This run uses the ASAP7 PDK with modified .lib files. The gates' delay, capacitance and power values were changed, so the results differ from those of the original ASAP7. The other PDK files (.lef, .gds, wire RC) are unchanged.

$ cat src/rtl/alu_reg_file.sv
// Register file and carry/zero flag stage feeding an 8-bit ALU; two combinational read ports.
// Optional write-through bypass on the read ports and sc_flag: define ALU_REG_FILE_BYPASS_EN.
module alu_reg_file #(
  parameter int unsigned DW = 8,
  parameter int unsigned AW = 3
) (
  input  logic          clk,
  input  logic          reset,
  input  logic [AW-1:0] rd_addr_a,
  input  logic [AW-1:0] rd_addr_b,
  output logic [DW-1:0] rd_data_a,
  output logic [DW-1:0] rd_data_b,
  input  logic          wr_en,
  input  logic [AW-1:0] wr_addr,
  input  logic [DW-1:0] wr_data,
  input  logic          flag_we,
  input  logic          flag_clr,
  input  logic          sc_in,
  input  logic          zero_in,
  output logic          sc_flag,
  output logic          zero_flag,
  output logic [7:0]    wr_count
);

  localparam int NumRegs = 2 ** AW;

  logic [DW-1:0] regs_q [NumRegs];
  logic          sc_q;
  logic          zero_q;
  logic [7:0]    cnt_q;

  always_ff @(posedge clk or posedge reset) begin
    if (reset) begin
      for (int i = 0; i < NumRegs; i++) begin
        regs_q[i] <= '0;
      end
      sc_q   <= 1'b0;
      zero_q <= 1'b0;
      cnt_q  <= 8'd0;
    end else begin
      if (wr_en) begin
        regs_q[wr_addr] <= wr_data;
        if (cnt_q != 8'hFF) begin
          cnt_q <= cnt_q + 8'd1;
        end
      end
      // Clear outranks load so a flush can't be masked by a coincident capture.
      if (flag_clr) begin
        sc_q   <= 1'b0;
        zero_q <= 1'b0;
      end else if (flag_we) begin
        sc_q   <= sc_in;
        zero_q <= zero_in;
      end
    end
  end

`ifdef ALU_REG_FILE_BYPASS_EN
  // Bypass is gated by reset so reads still show zero while reset is held.
  always_comb begin
    rd_data_a = regs_q[rd_addr_a];
    rd_data_b = regs_q[rd_addr_b];
    sc_flag   = sc_q;
    if (!reset) begin
      if (wr_en && (wr_addr == rd_addr_a)) rd_data_a = wr_data;
      if (wr_en && (wr_addr == rd_addr_b)) rd_data_b = wr_data;
      if (flag_we && !flag_clr)            sc_flag   = sc_in;
    end
  end
`else
  always_comb begin
    rd_data_a = regs_q[rd_addr_a];
    rd_data_b = regs_q[rd_addr_b];
    sc_flag   = sc_q;
  end
`endif

  assign zero_flag = zero_q;
  assign wr_count  = cnt_q;

endmodule
$ cat config.mk
export PLATFORM = asap7
export DESIGN_NAME = alu_reg_file
export DESIGN_NICKNAME = d
export VERILOG_FILES = /design/src/rtl/alu_reg_file.sv
export SDC_FILE = /design/constraint.sdc
export NUM_CORES = 1
export LEC_CHECK = 0
export ABC_CLOCK_PERIOD_IN_PS = 1190
export BUFFER_PORTS_ARGS = -buffer_cell BUFx2_ASAP7_75t_R
export CAP_MARGIN = 20
export CORE_MARGIN = 1.5
export CORE_UTILIZATION = 40
export CORNER = WC
export CTS_CLUSTER_DIAMETER = 25
export DETAILED_ROUTE_END_ITERATION = 6
export GPL_TIMING_DRIVEN = 0
export PLACE_DENSITY = 0.71
export SYNTH_ARGS = -nofsm -noshare
export SYNTH_HDL_FRONTEND = slang
export SYNTH_SLANG_ARGS = --single-unit
export WC_NLDM_LIB_FILES = /design/modified/asap7sc7p5t_AO_RVT_SS_nldm_211120.lib /design/modified/asap7sc7p5t_INVBUF_RVT_SS_nldm_220122.lib /design/modified/asap7sc7p5t_OA_RVT_SS_nldm_211120.lib /design/modified/asap7sc7p5t_SIMPLE_RVT_SS_nldm_211120.lib /design/modified/asap7sc7p5t_SEQ_RVT_SS_nldm_220123.lib
$ cat constraint.sdc
# times in ps, capacitances in fF
create_clock -name clk -period 1190 [get_ports clk]
set_clock_uncertainty 15 [all_clocks]
set_input_delay 119 -clock clk [delete_from_list [all_inputs] [get_ports clk]]
set_output_delay 119 -clock clk [all_outputs]
set_load 2 [all_outputs]
$ cat asap7_excerpts/config.mk
# Some lines of asap7/config.mk
# The design's config.mk overrides what is set with ?=.
export DONT_USE_CELLS          = *x1p*_ASAP7* *xp*_ASAP7*
export DONT_USE_CELLS          += SDF* ICG*
export PLACE_DENSITY ?= 0.60
export MIN_ROUTING_LAYER       ?= M2
export MIN_CLK_ROUTING_LAYER   ?= M4
export MAX_ROUTING_LAYER       ?= M7
$ cat asap7_excerpts/tech.lef
# Some lines of asap7/lef/asap7_tech_1x_201209.lef
LAYER M1
  TYPE ROUTING ;
  DIRECTION VERTICAL ;
  PITCH 0.036 ;
  WIDTH 0.018 ;
END M1
LAYER M2
  TYPE ROUTING ;
  DIRECTION HORIZONTAL ;
  WIDTH 0.018 ;
  PITCH 0.045 0.036 ;
END M2
LAYER M3
  TYPE ROUTING ;
  DIRECTION VERTICAL ;
  PITCH 0.036 ;
  WIDTH 0.018 ;
END M3
LAYER M4
  TYPE ROUTING ;
  DIRECTION HORIZONTAL ;
  PITCH 0.048 ;
  WIDTH 0.024 ;
END M4
LAYER M5
  TYPE ROUTING ;
  DIRECTION VERTICAL ;
  PITCH 0.048 ;
  WIDTH 0.024 ;
END M5
LAYER M6
  TYPE ROUTING ;
  DIRECTION HORIZONTAL ;
  PITCH 0.064 ;
  WIDTH 0.032 ;
END M6
LAYER M7
  TYPE ROUTING ;
  DIRECTION VERTICAL ;
  PITCH 0.064 ;
  WIDTH 0.032 ;
  TYPE ROUTING ;
  DIRECTION VERTICAL ;
END M7
# Some lines of asap7/lef/asap7sc7p5t_28_R_1x_220121a.lef
SITE asap7sc7p5t
  CLASS CORE ;
  SIZE 0.054 BY 0.270 ;
END asap7sc7p5t
$ cat asap7_excerpts/setRC.tcl
# Some lines of asap7/setRC.tcl
# Resistance in kohm and capacitance in fF, per um of wire. Final timing uses extracted values instead.
set_layer_rc -layer M2 -resistance 4.62311E-02 -capacitance 1.84542E-01
set_layer_rc -layer M3 -resistance 3.63251E-02 -capacitance 1.53955E-01
set_layer_rc -layer M4 -resistance 2.03083E-02 -capacitance 1.89434E-01
set_layer_rc -layer M5 -resistance 1.93005E-02 -capacitance 1.71593E-01
set_layer_rc -layer M6 -resistance 1.18619E-02 -capacitance 1.76146E-01
set_layer_rc -layer M7 -resistance 1.25311E-02 -capacitance 1.47030E-01
set_wire_rc -signal -resistance 3.23151E-02 -capacitance 1.73323E-01
set_wire_rc -clock -resistance 5.13971E-02 -capacitance 1.44549E-01
$ cat asap7_excerpts/modified/cells.lib
/* modified .lib (not the original values) */
/* Excerpt of the modified library that the flow read. It holds, for a selection of cell families,
   the type with the most instances after synthesis of run 1. It also covers part of the worst setup
   path after synthesis of run 1. Some of that path's arcs have their delay table, with only the
   index points near the path's slews and loads. Of an arc's conditions, only those that set its
   delay on the path are kept. Further tables are examples, with their first few index points only.
   All files have the units and conditions of the first. Other cells, attributes and tables are
   omitted. */
/* /design/modified/asap7sc7p5t_AO_RVT_SS_nldm_211120.lib (modified) */
library (asap7sc7p5t_AO_RVT_SS_nldm_211120) {
  delay_model : table_lookup;
  capacitive_load_unit (1,ff);
  leakage_power_unit : "1pW";
  time_unit : "1ps";
  voltage_unit : "1V";
  nom_voltage : 0.63;
  lu_table_template (delay_template_7x7_x1) {
    variable_1 : input_net_transition;
    variable_2 : total_output_net_capacitance;
  }
  cell (AO21x1_ASAP7_75t_R) {
    area : 0.08748;
    leakage_power () {
      value : 733.962;
    }
    pin (Y) {
      direction : output;
      function : "(A1 * A2) + (B)";
      timing () {
        related_pin : "A1";
        timing_sense : positive_unate;
        timing_type : combinational;
        cell_rise (delay_template_7x7_x1) {
          index_1 ("5, 10, 20");
          index_2 ("0.72, 1.44, 2.88");
          values ( \
            "26.0022, 31.5353, 41.7294", \
            "27.3328, 32.8692, 43.0619", \
            "29.9064, 35.4067, 45.6027" \
          );
        }
      }
    }
    pin (A1) {
      direction : input;
      capacitance : 0.596827;
    }
    pin (A2) {
      direction : input;
      capacitance : 0.612772;
    }
    pin (B) {
      direction : input;
      capacitance : 0.613804;
    }
  }
}
/* /design/modified/asap7sc7p5t_INVBUF_RVT_SS_nldm_220122.lib (modified) */
library (asap7sc7p5t_INVBUF_RVT_SS_nldm_211120) {
  lu_table_template (delay_template_7x7_x1) {
    variable_1 : input_net_transition;
    variable_2 : total_output_net_capacitance;
  }
  cell (BUFx2_ASAP7_75t_R) {
    area : 0.0729;
    leakage_power () {
      value : 1320.13;
    }
    pin (Y) {
      direction : output;
      function : "A";
      timing () {
        related_pin : "A";
        timing_sense : positive_unate;
        timing_type : combinational;
        cell_rise (delay_template_7x7_x1) {
          index_1 ("5, 10, 20");
          index_2 ("1.44, 2.88");
          values ( \
            "31.7292, 38.6162", \
            "34.1955, 41.1133", \
            "38.8661, 45.7215" \
          );
        }
      }
    }
    pin (A) {
      direction : input;
      capacitance : 0.491305;
    }
  }
  cell (INVx1_ASAP7_75t_R) {
    area : 0.04374;
    leakage_power () {
      value : 353.579;
    }
    pin (Y) {
      direction : output;
      function : "!A";
      timing () {
        related_pin : "A";
        timing_sense : negative_unate;
        timing_type : combinational;
        cell_rise (delay_template_7x7_x1) {
          index_1 ("5, 10, 20");
          index_2 ("0.72, 1.44");
          values ( \
            "17.5868, 25.8832", \
            "20.7187, 29.0724", \
            "26.9217, 35.451" \
          );
        }
      }
    }
    pin (A) {
      direction : input;
      capacitance : 0.509314;
    }
  }
}
/* /design/modified/asap7sc7p5t_OA_RVT_SS_nldm_211120.lib (modified) */
library (asap7sc7p5t_OA_RVT_SS_nldm_211120) {
  lu_table_template (delay_template_7x7_x1) {
    variable_1 : input_net_transition;
    variable_2 : total_output_net_capacitance;
  }
  power_lut_template (power_template_7x7_x1) {
    variable_1 : input_transition_time;
    variable_2 : total_output_net_capacitance;
  }
  cell (OA21x2_ASAP7_75t_R) {
    area : 0.10206;
    leakage_power () {
      value : 1372.62;
    }
    pin (Y) {
      direction : output;
      function : "(A1 * B) + (A2 * B)";
      timing () {
        related_pin : "A1";
        timing_sense : positive_unate;
        timing_type : combinational;
        cell_rise (delay_template_7x7_x1) {
          index_1 ("5, 10");
          index_2 ("1.44, 2.88");
          values ( \
            "32.3111, 38.5195", \
            "33.9494, 40.1663" \
          );
        }
      }
      internal_power () {
        related_pin : "B";
        when : "(!A1 * A2)";
        rise_power (power_template_7x7_x1) {
          index_1 ("5, 10, 20");
          index_2 ("1.44, 2.88");
          values ( \
            "0.110123, 0.114961", \
            "0.108582, 0.11325", \
            "0.10598, 0.110206" \
          );
        }
      }
    }
    pin (A1) {
      direction : input;
      capacitance : 0.482225;
    }
    pin (A2) {
      direction : input;
      capacitance : 0.510349;
    }
    pin (B) {
      direction : input;
      capacitance : 0.499712;
    }
  }
}
/* /design/modified/asap7sc7p5t_SIMPLE_RVT_SS_nldm_211120.lib (modified) */
library (asap7sc7p5t_SIMPLE_RVT_SS_nldm_211120) {
  lu_table_template (delay_template_7x7_x1) {
    variable_1 : input_net_transition;
    variable_2 : total_output_net_capacitance;
  }
  power_lut_template (power_template_7x7_x1) {
    variable_1 : input_transition_time;
    variable_2 : total_output_net_capacitance;
  }
  cell (AND2x2_ASAP7_75t_R) {
    area : 0.08748;
    leakage_power () {
      value : 1377.66;
    }
    pin (Y) {
      direction : output;
      function : "(A * B)";
      timing () {
        related_pin : "A";
        timing_sense : positive_unate;
        timing_type : combinational;
        cell_rise (delay_template_7x7_x1) {
          index_1 ("5, 10");
          index_2 ("1.44, 2.88");
          values ( \
            "39.0976, 46.9371", \
            "41.0678, 48.9035" \
          );
        }
      }
    }
    pin (A) {
      direction : input;
      capacitance : 0.407221;
    }
    pin (B) {
      direction : input;
      capacitance : 0.446253;
    }
  }
  cell (NAND2x1_ASAP7_75t_R) {
    area : 0.08748;
    leakage_power () {
      value : 550.746;
    }
    pin (Y) {
      direction : output;
      function : "(!A) + (!B)";
      timing () {
        related_pin : "A";
        timing_sense : negative_unate;
        timing_type : combinational;
        cell_rise (delay_template_7x7_x1) {
          index_1 ("5, 10, 20");
          index_2 ("0.72, 1.44, 2.88");
          values ( \
            "20.0779, 26.4444, 38.909", \
            "22.2834, 28.7045, 41.2208", \
            "27.0285, 33.4107, 45.9274" \
          );
        }
      }
      internal_power () {
        related_pin : "B";
        rise_power (power_template_7x7_x1) {
          index_1 ("5, 10");
          index_2 ("0.72, 1.44, 2.88");
          values ( \
            "0.168769, 0.174048, 0.177888", \
            "0.161838, 0.168448, 0.173026" \
          );
        }
      }
    }
    pin (A) {
      direction : input;
      capacitance : 0.952646;
    }
    pin (B) {
      direction : input;
      capacitance : 0.952177;
    }
  }
  cell (NOR2x1_ASAP7_75t_R) {
    area : 0.08748;
    leakage_power () {
      value : 554.537;
    }
    pin (Y) {
      direction : output;
      function : "(!A * !B)";
      timing () {
        related_pin : "A";
        timing_sense : negative_unate;
        timing_type : combinational;
        cell_rise (delay_template_7x7_x1) {
          index_1 ("5, 10");
          index_2 ("0.72, 1.44, 2.88");
          values ( \
            "23.9849, 31.9831, 47.8048", \
            "26.7921, 34.8496, 50.7364" \
          );
        }
      }
    }
    pin (A) {
      direction : input;
      capacitance : 0.789772;
    }
    pin (B) {
      direction : input;
      capacitance : 0.802749;
    }
  }
  cell (OR3x1_ASAP7_75t_R) {
    area : 0.08748;
    pin (Y) {
      direction : output;
      function : "(A) + (B) + (C)";
      timing () {
        related_pin : "B";
        timing_sense : positive_unate;
        timing_type : combinational;
        cell_fall (delay_template_7x7_x1) {
          index_1 ("40, 80, 160, 320");
          index_2 ("0.72, 1.44, 2.88");
          values ( \
            "85.4518, 94.9159, 110.289", \
            "98.2746, 108.119, 124.042", \
            "116.735, 127.078, 143.543", \
            "144.502, 155.736, 173.185" \
          );
        }
      }
    }
    pin (A) {
      direction : input;
      capacitance : 0.499753;
    }
    pin (B) {
      direction : input;
      capacitance : 0.464922;
    }
    pin (C) {
      direction : input;
      capacitance : 0.465396;
    }
  }
  cell (OR4x1_ASAP7_75t_R) {
    area : 0.10206;
    leakage_power () {
      value : 836.69;
    }
    pin (Y) {
      direction : output;
      function : "(A) + (B) + (C) + (D)";
    }
    pin (A) {
      direction : input;
      capacitance : 0.504129;
    }
    pin (B) {
      direction : input;
      capacitance : 0.463991;
    }
    pin (C) {
      direction : input;
      capacitance : 0.460326;
    }
    pin (D) {
      direction : input;
      capacitance : 0.477701;
    }
  }
  cell (OR5x1_ASAP7_75t_R) {
    area : 0.11664;
    pin (Y) {
      direction : output;
      function : "(A) + (B) + (C) + (D) + (E)";
      timing () {
        related_pin : "A";
        timing_sense : positive_unate;
        timing_type : combinational;
        cell_fall (delay_template_7x7_x1) {
          index_1 ("40, 80, 160");
          index_2 ("1.44, 2.88");
          values ( \
            "123.234, 142.375", \
            "139.932, 159.074", \
            "164.179, 183.786" \
          );
        }
      }
    }
    pin (A) {
      direction : input;
      capacitance : 0.439583;
    }
    pin (B) {
      direction : input;
      capacitance : 0.395612;
    }
    pin (C) {
      direction : input;
      capacitance : 0.394207;
    }
    pin (D) {
      direction : input;
      capacitance : 0.395371;
    }
    pin (E) {
      direction : input;
      capacitance : 0.42922;
    }
  }
  cell (TIEHIx1_ASAP7_75t_R) {
    area : 0.04374;
    leakage_power () {
      value : 0.722253;
    }
    pin (H) {
      direction : output;
      function : "1";
    }
  }
  cell (XNOR2x1_ASAP7_75t_R) {
    area : 0.17496;
    leakage_power () {
      value : 1329.45;
    }
    pin (Y) {
      direction : output;
      function : "(A * B) + (!A * !B)";
      timing () {
        related_pin : "B";
        timing_sense : negative_unate;
        timing_type : combinational;
        when : "!A";
        cell_rise (delay_template_7x7_x1) {
          index_1 ("40, 80");
          index_2 ("0.72, 1.44");
          values ( \
            "34.0217, 42.1895", \
            "42.2276, 52.2589" \
          );
        }
      }
    }
    pin (A) {
      direction : input;
      capacitance : 1.10055;
    }
    pin (B) {
      direction : input;
      capacitance : 1.10752;
    }
  }
}
/* /design/modified/asap7sc7p5t_SEQ_RVT_SS_nldm_220123.lib (modified) */
library (asap7sc7p5t_SEQ_RVT_SS_nldm_220123) {
  lu_table_template (delay_template_7x7) {
    variable_1 : input_net_transition;
    variable_2 : total_output_net_capacitance;
  }
  power_lut_template (passive_power_template_7x1) {
    variable_1 : input_transition_time;
  }
  cell (DFFASRHQNx1_ASAP7_75t_R) {
    area : 0.37908;
    leakage_power () {
      value : 1882.06;
    }
    pin (QN) {
      direction : output;
      function : "IQN";
      timing () {
        related_pin : "CLK";
        timing_sense : non_unate;
        timing_type : rising_edge;
        cell_fall (delay_template_7x7) {
          index_1 ("5, 10, 20");
          index_2 ("2.88, 5.76, 11.52");
          values ( \
            "201.554, 241.421, 304.793", \
            "205.155, 244.995, 308.437", \
            "212.3, 252.157, 315.56" \
          );
        }
      }
    }
    pin (CLK) {
      direction : input;
      capacitance : 0.390584;
      internal_power () {
        when : "(!D * !RESETN * !SETN * !QN)";
        rise_power (passive_power_template_7x1) {
          index_1 ("5, 10, 20");
          values ( \
            "0.178305, 0.176985, 0.174893" \
          );
        }
      }
    }
    pin (D) {
      direction : input;
      capacitance : 0.47503;
    }
    pin (RESETN) {
      direction : input;
      capacitance : 0.633622;
    }
    pin (SETN) {
      direction : input;
      capacitance : 0.923769;
    }
    ff (IQN,IQNN) {
      clear : "!SETN";
      clocked_on : "CLK";
      next_state : "!D";
      preset : "!RESETN";
    }
  }
}
The following results are with the modified .lib, not the original.
* Use of the excerpt's cells after synthesis of run 1
** Instances and area
- NAND2x1 :: number 134, total area 11.722 sq um
- DFFASRHQNx1 :: number 74, total area 28.052 sq um
- OA21x2 :: number 69, total area 7.042 sq um
- INVx1 :: number 63, total area 2.756 sq um
- BUFx2 :: number 30, total area 2.187 sq um
- OR4x1 :: number 22, total area 2.245 sq um
- NOR2x1 :: number 9, total area 0.787 sq um
- AND2x2 :: number 6, total area 0.525 sq um
- OR3x1 :: number 6, total area 0.525 sq um
- AO21x1 :: number 2, total area 0.175 sq um
- XNOR2x1 :: number 1, total area 0.175 sq um
- OR5x1 :: number 1, total area 0.117 sq um
- TIEHIx1 :: number 1, total area 0.044 sq um
- other types (6) :: number 71, total area 8.223 sq um
- all cells :: number 489, total area 64.575 sq um

* Worst setup path after synthesis of run 1, arc by arc
OpenSTA, ideal clock, no wires.
** Start of the path
- Kind :: register to register
- Launch clock arrival :: 0.0 ps
** Arc by arc
- DFFASRHQNx1 :: arc CLK to QN, edge in and out rise to fall, input slew 0.0 ps, fanout 7, load 3.93 fF, arc delay 212.6 ps
- OR5x1 :: arc A to Y, edge in and out fall to fall, input slew 135.7 ps, fanout 4, load 2.69 fF, arc delay 173.7 ps
- OR3x1 :: arc B to Y, edge in and out fall to fall, input slew 84.0 ps, fanout 2, load 1.51 fF, arc delay 109.8 ps
- XNOR2x1 :: arc B to Y, edge in and out fall to rise, input slew 50.3 ps, fanout 1, load 0.48 fF, arc delay 33.2 ps
** At the end point
- Arrival :: 529.2 ps
- Data required time :: 1089.9 ps
- Slack :: 560.7 ps

The following results are with the modified .lib, not the original.
==> results of run 1 <==
## layout make-up
| class | count | area, um^2 |
|---|---|---|
| timing repair buffer | 54 | 4.37 |
| clock buffer | 13 | 1.57 |
| fill | 853 | 80.9 |
| clock inverter | 3 | 0.233 |
| multi-input combinational | 320 | 31.5 |
| buffer | 30 | 2.19 |
| tap | 92 | 2.68 |
| tie | 74 | 3.24 |
| sequential | 74 | 28.1 |
| inverter | 64 | 2.86 |
## routing by layer
layer	share of wire	up-vias
M1	-	1830
M2	0.36	2884
M3	0.50	393
M4	0.11	59
M5	0.029	9
M6	0	8
M7	0.0050	-
## report_power, final
group | total, mW | leakage [nW] | switching [mW] | internal, mW
registers | 0.0748 | 94.1 | 0.0151 | 0.0595
clock network | 0.0445 | 21.1 | 0.0187 | 0.0258
logic | 0.0649 | 267 | 0.0280 | 0.0365
## flip-flops by register name, summed over array words and instances (netlist names)
name	count
wr_count	8
zero_flag	1
regs_q	64
sc_flag	1
## cell usage after synthesis (all sizes together)
cell type  instances
BUF               30
OA21              69
AOI21              1
NOR2               9
AOI22              1
OR2                3
NAND2            134
OR5                1
OR4               22
TIEHI              1
XNOR2              2
DFFASRHQN         74
INV               64
OA211             64
AND2               6
OR3                6
AO21               2
## critical path, cell delays in order, from the launching register on
cell and delay (ps):
DFFASRHQNx1 198, INVx1 64, OA211x2 64, OR4x1 114
BUFx2 59
## logic make-up after synthesis
logic type,after synthesis,share of synthesized area
buffers and inverters,94,0.0777
DFF,74,0.434
other,1,0.000677
and+or+nand+nor,181,0.251
AOI/OAI and AO/OA,137,0.231
xor gates and xnor gates,2,0.00519
## through the flow
stage / total power, mW / utilization / hold slack (ps) / area, um^2 / instances
detailed placement: 0.140 / 0.474 / 121 / 74.6 / 705
CTS: 0.184 / 0.486 / 8.51 / 76.7 / 724
global placement: 0.139 / 0.469 / 132 / 73.9 / 701
finish: 0.184 / 0.486 / 12.4 / 76.7 / 724
floorplan: 0.123 / - / 90.3 / 67.8 / 562
global route: 0.191 / 0.486 / 2.57 / 76.7 / 724
## worst max-delay path by stage
stage / end
after detailed placement: rd_data_a[4]
after floorplan: regs_q[0]
after global placement: regs_q[0]
after CTS: rd_data_a[4]
after global routing: rd_data_a[4]
final: rd_data_b[3]
## timing repair
item,CTS,global route
hold buffers,3,0
gates resized for setup,0,0
hold endpoints to repair,15,0
==> results.md, run 1 <==
| Result | Reported |
| --- | --- |
| Clock transition at the registers of the reported paths | 43 ps |
| Die Y-Extent | 15.7 um |
| Synthesis-stage register bit count | 74 |
| Setup Buffers After CTS | 0 |
| Routed len/inst | 2.23 um |
| CP required | 1056 ps |
| Clock buffer depth | 2 |
| Worst slew pin tran | 178 ps |
| Average cell area after synthesis | 0.132 um^2 |
| Final setup violating endpoints | 0 |
| Total number of H-tree levels | 3 |
| Vias per Instance | 7.16 |
| Cell area power density | 2400 mW/mm^2 |
| Busiest layer in global routing | M2 |
| Number of cells on the worst reg-to-reg path | 3 |
| Unrepaired setup endpoints after global routing | false |
| Crit Reg-Reg Startpoint | wr_count[0] |
| Maximum number of pins on one net before global-route repair | 20 |
| Wire length of the first global-routing pass | 2.51 mm |
| Wire length on M3 | 804 um |
| Count of input and output buffers | 47 |
| Die area | 247 um^2 |
| Routed wire length on M4 | 176 um |
| Final max-slew violation count | 0 |
| Leading cell type in the layout, fill and taps excluded | NAND2x1 |
| Final weighted congestion of routability-driven global placement | 0.655 |
| End of the worst register-to-register path | wr_count[5] |
| Top-area cell type share of the netlist area | 0.434 |
| Root Buffer | BUFx4 |
| Start point of the worst hold path | flag_clr |
| Clock Latency Late Sink | 124 ps |
| Post-synthesis cell type with the largest combined area | DFFASRHQNx1 |
| Endpoint type of the worst setup path | output pin |
| Global route total overflow | 0 |
| Ant diodes | 0 |
| Via count of the first global-routing pass | 4,703 |
| Number of buffers created by CTS | 9 |
| CTS tree | done |
| Highest clock rate | 1.32 GHz |
| Type of origin of the critical path | flip-flop |
| Final setup margin | 432 ps |
| Post-Synthesis Cell Area | 64.6 um^2 |
| M2 routed wirelength after detailed routing | 577 um |
| Length of the first detailed-routing pass in iterations | 4 |
| Post-route DRC | 0 |
| Number of failing hold endpoints at the final stage | 0 |
| Total wirelength of the detailed-routed design | 1.62 mm |
| Total number of placement rows | 46 |
| Place WS | 492 ps |
| M3 Usage GRT | 0.164 |
| Final sum of negative setup slack | 0 ps |
| Clock sinks | 74 |
| Starting utilization of the core area | 0.410 |
| 1st-iter DRT viols | 134 |
| Class of the tightest hold or removal check | in2reg |
| Syn-to-layout area delta | 18.7% |
| Yosys warning total | 1 |
| Share of the yosys chip area belonging to registers | 0.434 |
| Floorplan core area | 158 um^2 |
| Hold endpoint | sc_flag |
| Fraction of final layout cells with drive strength greater than 1 | 0.388 |
| Most used cells in the layout excluding fill and tap cells | NAND2x1 (134), BUFx2 (81), DFFASRHQNx1 (74), TIEHIx1 (74), OA21x2 (69) |
| GR M4 Demand/Resource | 0.0252 |
| Reg2Reg Setup Slack | 520 ps |
| Worst-path maximum fanout | 2 |
| Post-layout min period | 758 ps |
| Antenna Nets Post-Route | 0 |
| Total leakage power | 382 nW |
| Number of nets in the final layout | 651 |
| Worst setup path start | regs_q[59] |
| Worst-case headroom to the max-slew limit | 0.444 |
| Mapped Cells | 489 |
| Number of instances on the worst hold path | 3 |
| I/O pins | 50 |
| Ratio of final minimum period to clock period | 0.637 |
| Chip Width | 15.7 um |
| Maxcap violations | 0 |
| Global-route track usage on M2 | 0.179 |
| Status | completed |
| Highest ir drop seen on vdd | 0.654 mV |
| Library cells used by synthesis | 19 |
| WS Path Type | reg2out |
| Worst EP arrival | 624 ps |
| DP Wirelength | 1.23 mm |
| Vias after detailed routing | 5,183 |
| Leading cell types by total area after synthesis | DFFASRHQNx1 (43%), NAND2x1 (18%), OA211x2 (12%) |
| Aggregate global-route resource usage | 0.0811 |
(Power assumes the default switching activity.)
==> run 2, diff against run 1 <==
ABC_CLOCK_PERIOD_IN_PS = 765   (was 1190)
clock period = 765 ps   (was 1190 ps; I/O delays follow)
The following results are with the modified .lib, not the original.
==> run 2 against run 1 <==
  * Final cell count rose by 2.5%
  * Final area rose by 1.7%
  * Worst setup slack got worse by 380 ps
  * Highest routed layer unchanged
==> results.md, run 2 (same netlist as run 1, synthesis figures left out) <==
| Result | Reported | Change |
| --- | --- | --- |
| Die Y-Extent | 15.7 um | unchanged |
| Ordered cell list for the critical path | INVx1 -> OA211x2 -> OR4x1 -> BUFx2 | unchanged |
| Clock buffer depth | 2 | unchanged |
| DP Wirelength | 1.23 mm | unchanged |
| Global-route track usage on M2 | 0.180 | was 0.179 |
| Unrepaired setup endpoints after global routing | false | unchanged |
| Total number of H-tree levels | 3 | unchanged |
| Fraction of final layout cells with drive strength greater than 1 | 0.405 | was 0.388 |
| Number of buffers created by CTS | 9 | unchanged |
| Count of input and output buffers | 47 | unchanged |
| Wire length of the first global-routing pass | 2.53 mm | was 2.51 mm |
| Maxcap violations | 0 | unchanged |
| Worst slew pin tran | 178 ps | about the same |
| WS Path Type | reg2out | unchanged |
| Worst EP arrival | 624 ps | about the same |
| Global route total overflow | 0 | unchanged |
| Maximum number of pins on one net before global-route repair | 20 | unchanged |
| Worst-case headroom to the max-slew limit | 0.443 | was 0.444 |
| Leading cell type in the layout, fill and taps excluded | NAND2x1 | unchanged |
| Ant diodes | 0 | unchanged |
| PnR Total Power | 0.288 mW | was 0.184 mW |
| Biggest register | regs_q | unchanged |
| Total leakage power | 395 nW | was 382 nW |
| Largest stage delay on the critical path | 197 ps | was 198 ps |
| Starting utilization of the core area | 0.410 | unchanged |
| Clock sinks | 74 | unchanged |
| Floorplan core area | 158 um^2 | unchanged |
| Highest ir drop seen on vdd | 1.02 mV | was 0.654 mV |
| Total number of placement rows | 46 | unchanged |
| Final weighted congestion of routability-driven global placement | 0.655 | unchanged |
| Final setup violating endpoints | 0 | unchanged |
| Via count of the first global-routing pass | 4,782 | was 4,703 |
| Busiest layer in global routing | M2 | unchanged |
| Number of failing hold endpoints at the final stage | 0 | unchanged |
| Die area | 247 um^2 | unchanged |
| Setup Buffers After CTS | 0 | unchanged |
| Antenna Nets Post-Route | 0 | unchanged |
| Class of the tightest hold or removal check | in2reg | unchanged |
| Slowest cell on the critical path | DFFASRHQNx1 | unchanged |
| Ratio of final minimum period to clock period | 0.935 |  |
| Final max-slew violation count | 0 | unchanged |
| Type of origin of the critical path | flip-flop | unchanged |
| Buffers & Inverters on Critical Path | 2 | unchanged |
| CTS tree | done | unchanged |
| Cell area power density | 3690 mW/mm^2 | was 2400 mW/mm^2 |
| Clock Latency Late Sink | 124 ps | about the same |
| Vias after detailed routing | 5,165 | was 5,183 |
| Status | completed | unchanged |
| Chip Width | 15.7 um | unchanged |
| Length of the first detailed-routing pass in iterations | 4 | unchanged |
| Aggregate global-route resource usage | 0.0816 | was 0.0811 |
| Post-route DRC | 0 | unchanged |
| Number of nets in the final layout | 669 | was 651 |
| Post-layout min period | 715 ps |  |
| Most used cells in the layout excluding fill and tap cells | NAND2x1 (134), BUFx2 (99), DFFASRHQNx1 (74), TIEHIx1 (74), OA21x2 (69) | was NAND2x1 (134), BUFx2 (81), DFFASRHQNx1 (74), TIEHIx1 (74), OA21x2 (69) |
| Endpoint type of the worst setup path | output pin | unchanged |
| Worst-path maximum fanout | 2 | unchanged |
| Final Core Density | 0.495 | was 0.486 |
| Total wirelength of the detailed-routed design | 1.63 mm | was 1.62 mm |
| Vias per Instance | 6.96 | was 7.16 |
| Clock transition at the registers of the reported paths | 42 ps | was 43 ps |
| I/O pins | 50 | unchanged |
| CP required | 674 ps | was 1056 ps |
| Filler cell count in the final layout | 862 | was 853 |
| Highest clock rate | 1.40 GHz |  |
| M3 Usage GRT | 0.166 | was 0.164 |
| Flip-flop count of the largest register, all copies and words added | 64 | unchanged |
| 1st-iter DRT viols | 148 | was 134 |
| Largest delay contributor family on the critical path | flip-flops | unchanged |
| Root Buffer | BUFx4 | unchanged |
| Syn-to-layout area delta | 20.7% | was 18.7% |
| GR M4 Demand/Resource | 0.0251 | was 0.0252 |
| Routed len/inst | 2.19 um | was 2.23 um |
## run 2: cell count changes in the layout (fill, tap and decap cells not counted)
cell and delta:
BUFx2 +18
## run 2: timing repair
item / in CTS / in global routing
hold buffers: 18 / 3
gates resized for setup: 0 / 0
hold endpoints to repair: 81 / 16
## run 2: metal layers
| layer | vias to the layer above | wire, um |
|---|---|---|
| M7 | - | 8 |
| M6 | 8 | 0 |
| M5 | 7 | 46 |
| M4 | 51 | 176 |
| M3 | 380 | 814 |
| M2 | 2853 | 578 |
| M1 | 1866 | - |
## run 2: worst reg2reg max path, stage delays in order (launching register included)
cell and delay [ps]:
DFFASRHQNx1 253, OR5x1 190, OR3x1 116, XNOR2x1 35
## run 2: final timing paths
path / from / to / slack (ps) / cells after the start
max in group asynchronous: reset / regs_q[29] / 587 / 6
setup reg to reg: wr_count[0] / wr_count[5] / 94 / 3
setup / recovery: regs_q[59] / rd_data_b[3] / 50 / 4
min in group asynchronous: reset / regs_q[56] / 27 / 5
hold reg to reg: regs_q[28] / regs_q[28] / 161 / 2
hold / removal: wr_data[2] / regs_q[58] / 7 / 3
## run 2: area by class of cell
cell class | count | area [um^2] | area share
multi-input cells | 320 | 31.5 | 0.404
flip-flops and latches | 74 | 28.1 | 0.360
repair buffers | 72 | 5.69 | 0.0729
tie cells | 74 | 3.24 | 0.0415
inverters | 64 | 2.86 | 0.0366
well taps | 92 | 2.68 | 0.0344
plain buffers | 30 | 2.19 | 0.0280
clock buffers | 13 | 1.57 | 0.0202
clock inverters | 3 | 0.233 | 0.00299
## run 2: where the power goes
| part | internal [mW] | switching [mW] | total [mW] | leakage [nW] |
|---|---|---|---|---|
| sequential | 0.0926 | 0.0235 | 0.116 | 94.1 |
| clock | 0.0402 | 0.0289 | 0.0692 | 21.1 |
| combinational | 0.0581 | 0.0439 | 0.102 | 280 |
| total | 0.191 | 0.0964 | 0.288 | 395 |
## run 2: metrics by stage
step / hold slack, ps / area (um^2) / TNS (ps) / setup WS [ps] / instances
6_report: 7.45 / 78.0 / 0 / 49.9 / 742
5_1_grt: 0.00841 / 78.0 / 0 / 18.1 / 742
4_1_cts: 0.465 / 77.8 / 0 / 40.8 / 739
2_1_floorplan: 47.8 / 67.8 / 0 / 90.2 / 562
3_5_place_dp: 78.3 / 74.6 / 0 / 104 / 705
3_3_place_gp: 89.1 / 73.9 / -8869 / -123 / 701
==> run 3, diff against run 2 <==
ABC_CLOCK_PERIOD_IN_PS = 830   (was 765)
clock period = 830 ps   (was 765 ps; I/O delays follow)
The following results are with the modified .lib, not the original.
==> run 3 against run 2 <==
  * Wire length is essentially flat
  * Largest cell class unchanged
  * Critical path type unchanged
  * Sequential cell count is the same
  * Hold slack gained 0.69 ps
  * Global-route usage is the same
  * Largest power group unchanged
  * Critical path depth is the same
  * Count of clock-buffer cells in the layout is the same
  * Sequential share of layout area grew 0.14 points
  * First-iteration DRC count shrank 18%
==> results.md, run 3 (same netlist as run 1, synthesis figures left out) <==
| Result | Reported | Change |
| --- | --- | --- |
| I/O pins | 50 | unchanged |
| Maxcap violations | 0 | unchanged |
| Highest ir drop seen on vdd | 0.934 mV | was 1.02 mV |
| Total wirelength of the detailed-routed design | 1.63 mm | about the same |
| Via count of the first global-routing pass | 4,782 | unchanged |
| CP required | 732 ps | was 674 ps |
| Most used cells in the layout excluding fill and tap cells | NAND2x1 (134), BUFx2 (95), DFFASRHQNx1 (74), TIEHIx1 (74), OA21x2 (69) | was NAND2x1 (134), BUFx2 (99), DFFASRHQNx1 (74), TIEHIx1 (74), OA21x2 (69) |
| Clock sinks | 74 | unchanged |
| Routed len/inst | 2.20 um | was 2.19 um |
| Final max-slew violation count | 0 | unchanged |
| Worst EP arrival | 622 ps | was 624 ps |
| Number of nets in the final layout | 665 | was 669 |
| Internal power of the cells | 0.176 mW | was 0.191 mW |
| Vias after detailed routing | 5,152 | was 5,165 |
| Global route total overflow | 0 | unchanged |
| Status | completed | unchanged |
| Wire length of the first global-routing pass | 2.53 mm | unchanged |
| Count of input and output buffers | 47 | unchanged |
| Flip-flop count of the largest register, all copies and words added | 64 | unchanged |
| Sw Share | 0.335 | about the same |
| Post-route DRC | 0 | unchanged |
| Die Y-Extent | 15.7 um | unchanged |
| Worst slew pin tran | 178 ps | about the same |
| 1st-iter DRT viols | 121 | was 148 |
| Post_cts resized | 0 | unchanged |
| Floorplan core area | 158 um^2 | unchanged |
| Aggregate global-route resource usage | 0.0816 | unchanged |
| Non-filler cells in the finished layout | 738 | was 742 |
| Worst-case headroom to the max-slew limit | 0.443 | about the same |
| Clock network fraction of total power | 0.241 | was 0.240 |
| Hold slack | 8.14 ps | was 7.45 ps |
| Clock Latency Late Sink | 124 ps | about the same |
| Final sum of negative setup slack | 0 ps | unchanged |
| Sw power | 0.0888 mW | was 0.0964 mW |
| Final weighted congestion of routability-driven global placement | 0.655 | unchanged |
| Number of instances on the worst hold path | 4 | was 3 |
| Final setup margin | 110 ps | was 49.9 ps |
| Number of cells on the worst reg-to-reg path | 3 | unchanged |
| Endpoint type of the worst setup path | output pin | unchanged |
| Final setup violating endpoints | 0 | unchanged |
| Combinational share of power | 0.355 | about the same |
| Die area | 247 um^2 | unchanged |
| Antenna Nets Post-Route | 0 | unchanged |
| Total leakage power | 392 nW | was 395 nW |
| Unrepaired setup endpoints after global routing | false | unchanged |
| Maximum number of pins on one net before global-route repair | 20 | unchanged |
| CTS tree | done | unchanged |
| Place WS | 169 ps | was 104 ps |
| Type of origin of the critical path | flip-flop | unchanged |
| Biggest register | regs_q | unchanged |
| Ant diodes | 0 | unchanged |
| Total number of placement rows | 46 | unchanged |
| Register share of total power | 0.404 | about the same |
| Vias per Instance | 6.98 | was 6.96 |
| Final instance area | 77.7 um^2 | was 78.0 um^2 |
| Number of instances in the placed design | 705 | unchanged |
| Hold buffer count at cts | 17 | was 18 |
| Syn-to-layout area delta | 20.3% | was 20.7% |
| Number of buffers created by CTS | 9 | unchanged |
| Final Core Density | 0.493 | was 0.495 |
| Length of the first detailed-routing pass in iterations | 4 | unchanged |
| Setup Buffers After CTS | 0 | unchanged |
| WS Path Type | reg2out | unchanged |
| Clock transition at the registers of the reported paths | 43 ps | was 42 ps |
| Cell Area, Placed | 74.6 um^2 | unchanged |
| Post-layout min period | 720 ps |  |
| Class of the tightest hold or removal check | in2reg | unchanged |
| DP Wirelength | 1.23 mm | unchanged |
| PnR Total Power | 0.265 mW | was 0.288 mW |
| Cell area power density | 3410 mW/mm^2 | was 3690 mW/mm^2 |
| Fraction of final layout cells with drive strength greater than 1 | 0.401 | was 0.405 |
| Highest clock rate | 1.39 GHz |  |
| Clock buffer depth | 2 | unchanged |
| Chip Width | 15.7 um | unchanged |
| Number of failing hold endpoints at the final stage | 0 | unchanged |
| Worst-path maximum fanout | 3 | was 2 |
| Root Buffer | BUFx4 | unchanged |
| Ratio of final minimum period to clock period | 0.867 |  |
| Leading cell type in the layout, fill and taps excluded | NAND2x1 | unchanged |
| Starting utilization of the core area | 0.410 | unchanged |
| Total number of H-tree levels | 3 | unchanged |
==> run 3: area by class of cell <==
| class | instances | area [um^2] |
|---|---|---|
| fillers | 863 | 79.9 |
| multi-input cells | 320 | 31.5 |
| flip-flops and latches | 74 | 28.1 |
| repair buffers | 68 | 5.39 |
| tie cells | 74 | 3.24 |
| inverters | 64 | 2.86 |
| well taps | 92 | 2.68 |
| plain buffers | 30 | 2.19 |
| clock buffers | 13 | 1.57 |
| clock inverters | 3 | 0.233 |
==> run 3: layer usage <==
layer  routed length, um  up-vias  global-route usage
M1                     -     1858                   -
M2                   588     2849               0.180
M3                   817      384               0.166
M4                   165       51              0.0251
M5                    46        6              0.0236
M6                     4        4                   0
M7                     4        -             0.00326
==> run 3: worst max-delay path, stage by stage (launching register included) <==
cell         delay (ps)
DFFASRHQNx1         222
NAND2x1              33
OA211x2              69
OR4x1               113
BUFx2                59
==> run 3: final timing paths <==
path                        startpoint      endpoint  slack (ps)
setup / recovery            regs_q[44]  rd_data_b[4]         110
hold / removal                flag_clr     zero_flag           8
setup reg to reg           wr_count[0]   wr_count[5]         159
hold reg to reg             regs_q[28]    regs_q[28]         161
max in group asynchronous        reset     regs_q[6]         645
min in group asynchronous        reset    regs_q[56]          32
==> run 3: power groups by stage <==
stage | sequential [mW] | combinational [mW] | clock, mW
finish | 0.107 | 0.0939 | 0.0638
global route | 0.109 | 0.0991 | 0.0669
CTS | 0.107 | 0.0938 | 0.0644
detailed placement | 0.109 | 0.0920 | 0
global placement | 0.109 | 0.0896 | 0
floorplan | 0.105 | 0.0701 | 0
